### config.mk
export PLATFORM = ihp-sg13g2
export DESIGN_NAME = inter_link_rx
export DESIGN_NICKNAME = d
export VERILOG_FILES = /design/src/rtl/interboard_pkg.sv /design/src/rtl/sync_bit.sv /design/src/rtl/inter_link_rx.sv
export SDC_FILE = /design/constraint.sdc
export NUM_CORES = 1
export LEC_CHECK = 0
export ABC_AREA = 1
export BUFFER_PORTS_ARGS = -buffer_cell sg13g2_buf_1
export CAP_MARGIN = 20
export CORE_UTILIZATION = 35
export CTS_BUF_LIST = sg13g2_buf_16
export DETAILED_ROUTE_END_ITERATION = 12
export PLACE_DENSITY = 0.58
export SYNTH_ARGS = -nofsm -noshare
export SYNTH_HDL_FRONTEND = slang
export SYNTH_SLANG_ARGS = --single-unit
### constraint.sdc
create_clock -name clk -period 1.3 [get_ports clk]
set_clock_uncertainty 0.15 [all_clocks]
set_input_delay 0.13 -clock clk [delete_from_list [all_inputs] [get_ports clk]]
set_output_delay 0.13 -clock clk [all_outputs]
set_load 0.05 [all_outputs]
### src/rtl/interboard_pkg.sv
// Shared definitions for the inter-board link (receiver and transmitter):
// message-type codes, beat tag position and the receiver FSM state type.
package interboard_pkg;

  localparam logic [2:0] MSG_RESET  = 3'd0;
  localparam logic [2:0] MSG_START  = 3'd1;
  localparam logic [2:0] MSG_NUMBER = 3'd2;
  localparam logic [2:0] MSG_WIN    = 3'd3;
  localparam logic [2:0] MSG_ACK    = 3'd4;

  // Beat bit 5 distinguishes beat 0 (type) from beat 1 (number)
  localparam int unsigned TAG_BIT = 5;

  typedef enum logic [1:0] {
    WAIT_B0 = 2'd0,
    ACK_B0  = 2'd1,
    WAIT_B1 = 2'd2,
    ACK_B1  = 2'd3
  } rx_state_t;

endpackage

### src/rtl/sync_bit.sv
// Single-bit flop-chain synchroniser, STAGES deep, resetting to 0.
module sync_bit #(
  parameter int unsigned STAGES = 2
) (
  input  logic clk,
  input  logic rst,
  input  logic d,
  output logic q
);

  logic [STAGES-1:0] chain;

  // Shift the asynchronous input through the chain
  always_ff @(posedge clk or negedge rst) begin
    if (!rst) chain <= '0;
    else      chain <= {chain[STAGES-2:0], d};
  end

  assign q = chain[STAGES-1];

endmodule

### src/rtl/inter_link_rx.sv
// Receive side of the inter-board link: four-phase Request_in/Ack_out
// handshake, two 6-bit beats per message, one-cycle interboard_en pulse
// per complete message. Optional mid-message watchdog: INTER_RX_TIMEOUT_EN.
module inter_link_rx
  import interboard_pkg::*;
#(
  parameter int unsigned SYNC_STAGES    = 2,
  parameter int unsigned TIMEOUT_CYCLES = 1_000_000
) (
  input  logic       clk,
  input  logic       rst,
  input  logic       Request_in,
  input  logic [5:0] inter_data_in,
  output logic       Ack_out,
  output logic       interboard_en,
  output logic [2:0] interboard_msg_type,
  output logic [4:0] interboard_number,
  output logic       interboard_rst,
  output logic       frame_err
);

  rx_state_t  state;
  logic       req_s;
  logic       primed;
  logic       armed;
  logic       discard;
  logic [2:0] type_q;
  logic [4:0] num_q;

  sync_bit #(.STAGES(SYNC_STAGES)) u_req_sync (
    .clk (clk),
    .rst (rst),
    .d   (Request_in),
    .q   (req_s)
  );

  // The request chain resets to 0, so its output is meaningless until it has
  // been refilled; a matching chain fed with 1 marks when req_s is real, which
  // keeps a request held high through reset release from arming the receiver.
  sync_bit #(.STAGES(SYNC_STAGES)) u_prime (
    .clk (clk),
    .rst (rst),
    .d   (1'b1),
    .q   (primed)
  );

`ifdef INTER_RX_TIMEOUT_EN
  localparam int unsigned CNT_W = $clog2(TIMEOUT_CYCLES + 1);

  logic [CNT_W-1:0] tmo_cnt;
  logic             leave;
  logic             tmo_hit;

  // State-change condition of the FSM; the watchdog restarts on any change
  always_comb begin
    leave = 1'b0;
    case (state)
      WAIT_B0:        leave = armed && req_s;
      WAIT_B1:        leave = req_s;
      ACK_B0, ACK_B1: leave = !req_s;
      default:        leave = 1'b0;
    endcase
    tmo_hit = (state != WAIT_B0) && !leave && (tmo_cnt == CNT_W'(TIMEOUT_CYCLES - 1));
  end

  // Watchdog counter: counts cycles spent mid-message in one state
  always_ff @(posedge clk or negedge rst) begin
    if (!rst)                                     tmo_cnt <= '0;
    else if (leave || tmo_hit || state == WAIT_B0) tmo_cnt <= '0;
    else                                          tmo_cnt <= tmo_cnt + 1'b1;
  end
`endif

  // Handshake FSM, beat capture and registered output pulses
  always_ff @(posedge clk or negedge rst) begin
    if (!rst) begin
      state               <= WAIT_B0;
      armed               <= 1'b0;
      discard             <= 1'b0;
      type_q              <= '0;
      num_q               <= '0;
      Ack_out             <= 1'b0;
      interboard_en       <= 1'b0;
      interboard_rst      <= 1'b0;
      interboard_msg_type <= '0;
      interboard_number   <= '0;
      frame_err           <= 1'b0;
    end else begin
      interboard_en  <= 1'b0;
      interboard_rst <= 1'b0;
      frame_err      <= 1'b0;

      if (!armed && primed && !req_s) armed <= 1'b1;

      case (state)
        WAIT_B0: begin
          if (armed && req_s) begin
            Ack_out <= 1'b1;
            state   <= ACK_B0;
            if (inter_data_in[TAG_BIT]) begin
              frame_err <= 1'b1;
              discard   <= 1'b1;
            end else begin
              type_q  <= inter_data_in[2:0];
              discard <= 1'b0;
            end
          end
        end
        ACK_B0: begin
          if (!req_s) begin
            Ack_out <= 1'b0;
            discard <= 1'b0;
            state   <= discard ? WAIT_B0 : WAIT_B1;
          end
        end
        WAIT_B1: begin
          if (req_s) begin
            Ack_out <= 1'b1;
            if (inter_data_in[TAG_BIT]) begin
              num_q <= inter_data_in[4:0];
              state <= ACK_B1;
            end else begin
              frame_err <= 1'b1;
              type_q    <= inter_data_in[2:0];
              state     <= ACK_B0;
            end
          end
        end
        ACK_B1: begin
          if (!req_s) begin
            Ack_out             <= 1'b0;
            interboard_en       <= 1'b1;
            interboard_rst      <= (type_q == MSG_RESET);
            interboard_msg_type <= type_q;
            interboard_number   <= num_q;
            state               <= WAIT_B0;
          end
        end
        default: state <= WAIT_B0;
      endcase

`ifdef INTER_RX_TIMEOUT_EN
      // Watchdog overrides the (idle) FSM step of this cycle
      if (tmo_hit) begin
        frame_err <= 1'b1;
        Ack_out   <= 1'b0;
        armed     <= 1'b0;
        discard   <= 1'b0;
        state     <= WAIT_B0;
      end
`endif
    end
  end

endmodule

==> out/results.txt, run 1 <==
Hold Crit Start: inter_data_in[3]
Sink Count: 27
CTS root buffer: buf_16
Synth top area share: 0.645
clock power share: 0.284
Flop pwr share: 0.550
Slew HR: 0.906
CP Launch Type: flop
Data arrival, critical path: 0.88 ns
RSZ-0062 raised after global routing: false
initial drt markers: 44
maximum vdd drop: 0.0149 V
Critical Path Start: state[0]
syn_area_per_cell: 17.8 um2
Min Hold Slack: 0.00668 ns
static leakage: 200 nW
Pint: 2.11 mW
largest net degree at the start of global routing: 9
max-fanout violation count: 0
period utilisation layout: 0.791
setup bufs post-CTS: 0
Port Buffer Count: 20
Crit Reg-Reg Startpoint: state[0]
commonest non-fill, non-tap cell in the layout: nand2_1
Net Count, Synth: 124
wl on Metal2: 1.69 mm
ratio of cells with drive above 1 in the final layout: 0.0890
Layout Nets: 156
Power Density: 1130 mW/mm2
Psw: 0.635 mW
required time worst endpoint: 1.15 ns
Die W: 112 um
Routed WL: 2.96 mm
slowest stage cell on the critical path: dfrbpq_1
Core Region: 0.00545 mm2
WS Path Type: reg2reg
Residual DRC: 0
HP Class: in2reg
crit-path cells: inv_4 > nor2_2 > nand2_2 > buf_1 > o21ai_1
Final setup viols: 0
Gate power share: 0.166
Metal3 WL: 1.23 mm
final count of hold timing violations: 0
H-Tree Depth: 2
Post-Synthesis Cells: 115
CTS tree: done
DR pass1 iterations: 4
Via Count: 802
worst-case clock buffer depth: 2
number of global-route vias before repair: 811
max_cap viols: 0
CP max FO: 7
GR Overflow Total: 0
Tmin final: 1.03 ns
total power: 2.75 mW
antenna-violating nets left: 0
fin. max-slew vios: 0
Post-DP HPWL: 2.39 mm
row count: 19
Synth area leaders: dfrbpq_1 (64%), nand2_1 (14%), nand3_1 (4.9%), o21ai_1 (4.0%), inv_1 (3.7%)
length of routed Metal4 wiring: 44 um
TAP cells: 0
synthesized area: 0.00205 mm2
GR Util All Layers: 0.0380
Inserted Diodes: 0
Worst-Margin Slew: 0.237 ns
CP peak stage delay: 0.25 ns
global-route wire length before repair: 5.02 mm
sw frac: 0.231
dpl cell area: 0.00219 mm2
Ys Warns: 1
Yosys cell types: 14
most frequent cells in the layout: nand2_1 (39), dfrbpq_1 (27), buf_1 (26), inv_1 (15), nand3_1 (11)
Avg WL per Cell: 20.3 um
FMAX: 973 MHz
clock-pin slew on the worst setup and hold paths: 0.02 ns
CTS Buf Count: 5
sequential-to-total area share from yosys stat: 0.645
synthesis-to-layout area growth: 19.0%
antenna violations before repair: 0
post-synth top area cell: dfrbpq_1
die height: 112 um
Setup crit end kind: flop
Final TNS setup: 0 ns
Layout Utilization: 0.448
I/O pins: 21
final RePlAce weighted congestion: 0.456
vias per inst: 5.49
post-CTS sizing: 0
Synth Register Bits: 27
status: finished, final reports clean
initial cell density of the core: 0.377
design area: 0.00244 mm2
Clock Latency Late Sink: 0.13 ns
die area: 0.0124 mm2
state kept, by name, summed over array words and instances (netlist names):
name and cells:
interboard_en 1, armed 1, u_prime.chain 2, discard 1
frame_err 1, type_q 3, interboard_msg_type 3, u_req_sync.chain 2
interboard_number 5, state 2, num_q 5, interboard_rst 1
final timing paths:
kind / to / slack, ns / cells past startpoint
max: interboard_msg_type[1] / 0.27 / 5
min: num_q[3] / 0.007 / 3
max reg2reg: interboard_msg_type[1] / 0.27 / 5
min reg2reg: u_req_sync.chain[1] / 0.04 / 0
max in group asynchronous: interboard_msg_type[1] / 0.58 / 2
min in group asynchronous: u_prime.chain[0] / 0.11 / 1
cell type report:
cell class	count	area, um2
multi-input cells	69	577
clock inverters	1	5.44
fillers	334	3000
tie cells	1	7.26
clock buffers	5	227
flip-flops and latches	27	1320
inverters	16	98.0
repair buffers	27	205
worst max-delay path: cells and delay by family, from the launching register on:
kind,cells,cell delay (ns)
buffers and inverters,2,0.22
and+or+nand+nor,2,0.17
DFF,1,0.25
AOI/OAI and AO/OA,1,0.10
power by group through the flow:
stage                     logic (mW)  registers [mW]  clock network (mW)
final                          0.456            1.51               0.782
after CTS                      0.465            1.52               0.800
after global routing           0.506            1.53               0.829
after global placement         0.457            1.52                   0
after detailed placement       0.463            1.52                   0
after floorplan                0.177            1.69                   0
what timing repair did:
item | CTS | global route
endpoints found under the setup margin | 0 | 0
hold buffers | 1 | 0
endpoints found under the hold margin | 1 | 0
per-stage QoR:
step / setup WS [ns] / std cells
floorplan: 0.228 / 115
global placement: 0.275 / 139
detailed placement: 0.280 / 139
CTS: 0.270 / 146
global route: 0.176 / 146
finish: 0.272 / 146
per-layer routing:
layer / track usage / vias to the layer above / part of all wire
Metal5: 0 / - / 0
Metal3: 0.0576 / 8 / 0.41
Metal2: 0.0998 / 347 / 0.57
Metal4: 0 / 0 / 0.015
Metal1: - / 447 / -
synthesized netlist by cell type:
cell type / n
a21oi_1: 1
buf_8: 2
dfrbpq_1: 27
inv_4: 2
nor4_2: 1
nor2_2: 4
tiehi: 1
nand2_1: 39
nand2_2: 1
inv_1: 14
a21o_1: 1
nand3_1: 11
o21ai_1: 9
nor2_1: 2
cells by family after synthesis:
logic type | Yosys count | synth area share
AO/OA/AOI/OAI | 11 | 0.0504
buffers and inverters | 18 | 0.0707
flip-flops | 27 | 0.645
other | 1 | 0.00354
AND/OR/NAND/NOR | 58 | 0.231
Power figures use the tool's default switching activity.
==> run 2: changes to the inputs <==
PLACE_DENSITY = 0.61   (was 0.58)
clock period = 0.9 ns   (was 1.3 ns; I/O delays follow)
==> out/results.txt, run 2 (synthesis gave the netlist of run 1 again) <==
status: finished, final reports clean
Tmin final: 0.886 ns (-0.142 ns)
Pint: 3.12 mW (+47%)
worst slack at placement: -0.0134 ns (-0.293 ns)
final RePlAce weighted congestion: 0.453 (-0.61%)
crit-path cells: inv_4 > nand3_1 > nor2_2 > nand2_1 > nand2_1
Worst-Margin Slew: 0.252 ns (+0.0156 ns)
Residual DRC: 0 (unchanged)
die height: 112 um (unchanged)
clock power share: 0.283 (about the same)
antenna-violating nets left: 0 (unchanged)
CTS root buffer: buf_16
Gate power share: 0.180 (+0.014)
antenna violations before repair: 0 (unchanged)
final count of hold timing violations: 0 (unchanged)
largest net degree at the start of global routing: 9 (unchanged)
Flop pwr share: 0.537 (-0.013)
H-Tree Depth: 2 (unchanged)
Reg2Reg Setup Slack: 0.01 ns (-0.26 ns)
sw frac: 0.234 (+0.00266)
GR Overflow Total: 0 (unchanged)
clock-pin slew on the worst setup and hold paths: 0.02 ns (about the same)
synthesis-to-layout area growth: 33.0%
WS Path Type: reg2reg
die area: 0.0124 mm2 (unchanged)
Final setup viols: 0 (unchanged)
static leakage: 189 nW (-5.5%)
maximum vdd drop: 0.00826 V (-45%)
biggest regs: interboard_number x5, num_q x5
FMAX: 1130 MHz (+16%)
required time worst endpoint: 0.77 ns (-0.38 ns)
max_cap viols: 0 (unchanged)
CP Launch Type: flop
Layout Nets: 170 (+9.0%)
slowest stage cell on the critical path: dfrbpq_2
Sink Count: 27 (unchanged)
Worst Hold Depth: 3 (unchanged)
Power Density: 1490 mW/mm2 (+32%)
HP Class: in2reg
initial drt markers: 33 (-25%)
Reg-to-Reg End: num_q[2]
max-fanout violation count: 0 (unchanged)
global-route wire length before repair: 5.25 mm (+4.6%)
GR Util All Layers: 0.0393 (+0.00125)
ratio of cells with drive above 1 in the final layout: 0.173 (+0.0838)
Avg WL per Cell: 20.2 um (-0.22%)
vias per inst: 5.09 (-7.3%)
most used cell, CP: nand2_1
Final TNS setup: 0 ns (unchanged)
Die W: 112 um (unchanged)
fill count: 311 (-6.9%)
DR pass1 iterations: 4 (unchanged)
Setup crit end kind: flop
CTS tree: done
Data arrival, critical path: 0.76 ns (-0.12 ns)
Hold Crit Start: inter_data_in[1]
fin. max-slew vios: 0 (unchanged)
Inserted Diodes: 0 (unchanged)
row count: 19 (unchanged)
number of global-route vias before repair: 895 (+10%)
FF-to-FF path depth: 5 (unchanged)
CTS Buf Count: 5 (unchanged)
Post-DP HPWL: 2.47 mm (+3.5%)
final worst setup slack: 0.0137 ns (-0.258 ns)
RSZ-0062 raised after global routing: true
CP max FO: 5 (-2)
Core Region: 0.00545 mm2 (unchanged)
Hold Crit Endpoint: type_q[1]
most frequent cells in the layout: nand2_1 (37), buf_1 (27), dfrbpq_1 (24), inv_1 (17), nand3_1 (11)
commonest non-fill, non-tap cell in the layout: nand2_1
Psw: 0.950 mW (+50%)
CP peak stage delay: 0.20 ns (-0.05 ns)
worst-case clock buffer depth: 2 (unchanged)
Port Buffer Count: 20 (unchanged)
Routed WL: 3.28 mm (+11%)
Clock Latency Late Sink: 0.13 ns (about the same)
Slew HR: 0.899 (-0.00623)
period utilisation layout: 0.985 (+0.194)
I/O pins: 21 (unchanged)
Via Count: 825 (+2.9%)
TAP cells: 0 (unchanged)
Layout Utilization: 0.501 (+0.0526)
Crit Reg-Reg Startpoint: state[0]
initial cell density of the core: 0.377 (unchanged)
==> run 2: cell count changes in the layout (fill, tap and decap cells not counted), sizes merged <==
cell	change
inv	+2
buf	+10
dlygate4sd3	+4
==> run 2: worst max-delay path, delay by kind of cell, from the launching register on <==
family / cells / cell delay (ns)
DFF: 1 / 0.20
buffers and inverters: 1 / 0.04
and+or+nand+nor: 4 / 0.39
==> run 2: timing repair <==
item	CTS	global route
setup endpoints to repair	5	20
pin swaps	2	3
setup buffers	1	3
hold endpoints to repair	5	0
resized for setup	1	6
hold buffers	5	0
==> run 2: per-layer routing <==
metal	GRT usage	wire, um	vias up
Metal1	-	-	471
Metal2	0.0990	1920	343
Metal3	0.0626	1310	11
Metal4	0	47	0
Metal5	0	0	-
==> run 2: cell type report <==
type	instances	area, um2	area share
clock buffer	5	227	0.0831
clock inverter	3	16.3	0.00598
inverter	16	98.0	0.0359
multi-input combinational	69	588	0.215
sequential	27	1330	0.487
tie	1	7.26	0.00266
timing repair buffer	41	464	0.170
==> run 2: how the worst max path moves through the flow <==
stage | start | slack [ns] | cells after the start | end
after floorplan | state[0] | -0.06 | 5 | interboard_rst
after global placement | state[1] | -0.002 | 4 | num_q[1]
after detailed placement | state[1] | -0.01 | 4 | num_q[4]
after CTS | state[0] | 0.003 | 5 | num_q[4]
after global routing | state[0] | -0.05 | 5 | num_q[4]
final | state[0] | 0.01 | 5 | num_q[2]
==> run 2: through the flow <==
stage	total power, mW	std cells	hold slack (ns)	instance area [um2]
6_report	4.07	162	0.00701	2730
3_3_place_gp	2.90	146	0.0237	2360
2_1_floorplan	2.70	115	-0.0278	2050
4_1_cts	4.10	160	0.00255	2700
3_5_place_dp	2.91	146	0.0246	2360
5_1_grt	4.24	162	0.0208	2730
==> run 2: power by group through the flow <==
stage | clock, mW | combinational, mW | sequential [mW]
after floorplan | 0 | 0.255 | 2.45
after global placement | 0 | 0.709 | 2.19
after detailed placement | 0 | 0.717 | 2.20
after CTS | 1.17 | 0.739 | 2.19
after global routing | 1.21 | 0.802 | 2.22
final | 1.15 | 0.733 | 2.19
==> run 3: changes to the inputs <==
CORE_MARGIN = 20   (was default)
==> out/results.txt, run 3 (synthesis gave the netlist of run 1 again) <==
required time worst endpoint: 0.75 ns (-0.02 ns)
period utilisation layout: 1.00 (+0.0191)
Core Region: 0.00548 mm2 (+0.63%)
Tmin final: 0.904 ns (+0.0172 ns)
max_cap viols: 0 (unchanged)
initial drt markers: 31 (-6.1%)
Via Count: 828 (+0.36%)
biggest regs: interboard_number x5, num_q x5
Avg WL per Cell: 19.1 um (-5.4%)
maximum vdd drop: 0.00874 V (+5.8%)
total power: 4.05 mW (-0.53%)
vias per inst: 5.02 (-1.5%)
Worst-Margin Slew: 0.222 ns (-0.0309 ns)
length of routed Metal4 wiring: 21 um (-55%)
I/O pins: 21 (unchanged)
top routing layer in use: Metal4
Final setup viols: 1 (+1)
crit-path cells: inv_4 > nor2_2 > nand2_2 > buf_8 > o21ai_1
CTS root buffer: buf_16
Metal3 WL: 1.36 mm (+4.1%)
Power Density: 1520 mW/mm2 (+1.6%)
Reg2Reg Setup Slack: -0.004 ns (-0.02 ns)
Setup crit end kind: flop
clock-pin slew on the worst setup and hold paths: 0.02 ns (about the same)
Die W: 117 um (+4.5%)
global-route wire length before repair: 5.22 mm (-0.53%)
wl on Metal2: 1.78 mm (-7.6%)
failing checks: setup timing
RSZ-0062 raised after global routing: true
Post-DP HPWL: 2.43 mm (-1.5%)
CP max FO: 8 (+3)
TAP cells: 0 (unchanged)
Slew HR: 0.912 (+0.0123)
worst slack at placement: -0.0412 ns (-0.0278 ns)
CP bufs+invs: 2 (+1)
CTS Buf Count: 5 (unchanged)
worst-case clock buffer depth: 2 (unchanged)
final count of hold timing violations: 0 (unchanged)
final worst setup slack: -0.00351 ns (-0.0172 ns)
static leakage: 192 nW (+1.5%)
most frequent cells in the layout: nand2_1 (38), buf_1 (30), dfrbpq_1 (24), inv_1 (17), nand3_1 (11)
ratio of cells with drive above 1 in the final layout: 0.152 (-0.0213)
GR Overflow Total: 0 (unchanged)
placed cell count: 147 (+0.68%)
HP Class: reg2reg
Clock Latency Late Sink: 0.14 ns (about the same)
FMAX: 1110 MHz (-1.9%)
Port Buffer Count: 20 (unchanged)
status: complete, but fails checks
Layout Nets: 173 (+1.8%)
initial cell density of the core: 0.374 (-0.00237)
DR pass1 iterations: 2 (-2)
Data arrival, critical path: 0.76 ns (about the same)
Largest delay share family, worst path: flip-flops
Residual DRC: 0 (unchanged)
CP Launch Type: flop
die area: 0.0136 mm2 (+9.2%)
commonest non-fill, non-tap cell in the layout: nand2_1
WS Path Type: reg2reg
fin. max-slew vios: 0 (unchanged)
CP peak stage delay: 0.20 ns (about the same)
antenna violations before repair: 0 (unchanged)
number of global-route vias before repair: 874 (-2.3%)
GR Util All Layers: 0.0360 (-0.00325)
CTS tree: done
antenna-violating nets left: 0 (unchanged)
fin cells: 165 (+1.9%)
synthesis-to-layout area growth: 30.2%
final RePlAce weighted congestion: 0.476 (+4.9%)
max-fanout violation count: 0 (unchanged)
slowest stage cell on the critical path: dfrbpq_2
Routed WL: 3.16 mm (-3.6%)
row count: 19 (unchanged)
Inserted Diodes: 0 (unchanged)
largest net degree at the start of global routing: 9 (unchanged)
die height: 117 um (+4.5%)
Sink Count: 27 (unchanged)
H-Tree Depth: 2 (unchanged)
-- run 3: cell types whose count changed in the layout (fill, tap and decap cells not counted), sizes merged --
cell         delta
buf             +2
dlygate4sd3     +1
-- run 3: worst register-to-register path, stage by stage (launching register included) --
cell and delay, ns:
dfrbpq_2 0.20, inv_4 0.04, nor2_2 0.07, nand2_2 0.11, buf_8 0.11, o21ai_1 0.09
-- run 3: metrics by stage --
stage / util / instance area, um2 / TNS, ns / hold slack (ns)
detailed placement: 0.417 / 2280 / -0.190 / 0.0256
CTS: 0.482 / 2640 / 0 / 0.0405
finish: 0.487 / 2670 / -0.00351 / 0.0403
floorplan: - / 2050 / -0.501 / -0.0278
global placement: 0.417 / 2280 / -0.119 / 0.0281
global route: 0.487 / 2670 / -0.336 / 0.0495
-- run 3: final cells by class --
class | instances | area, um2
Multi-Input combinational cell | 69 | 581
Inverter | 16 | 98.0
Clock inverter | 3 | 16.3
Timing Repair Buffer | 44 | 414
Sequential cell | 27 | 1330
Fill cell | 322 | 2810
Tie cell | 1 | 7.26
Clock buffer | 5 | 227
-- run 3: path summary, 6_finish.rpt --
kind / start / end / depth (start not counted)
min: u_req_sync.chain[0] / u_req_sync.chain[1] / 0
max: state[0] / interboard_number[4] / 5
max in group asynchronous: rst / num_q[0] / 2
min in group asynchronous: rst / interboard_msg_type[0] / 1
max reg2reg: state[0] / interboard_number[4] / 5
min reg2reg: u_req_sync.chain[0] / u_req_sync.chain[1] / 0
-- run 3: where the power goes --
group | internal [mW] | switching, mW | total [mW]
Clock | 0.819 | 0.342 | 1.16
Combinational | 0.210 | 0.496 | 0.706
Sequential | 2.07 | 0.109 | 2.18
-- run 3: timing repair --
item	4_1_cts	5_1_grt
endpoints found under the hold margin	8	0
gates resized for setup	2	2
pin swaps	0	4
endpoints found under the setup margin	7	17
hold buffers	6	0
setup buffers	1	3
cloned	0	0
-- run 3: per-layer routing --
metal	global-route usage	vias to the layer above
Metal1	-	476
Metal4	0	0
Metal5	0	-
Metal3	0.0580	5
Metal2	0.0903	347
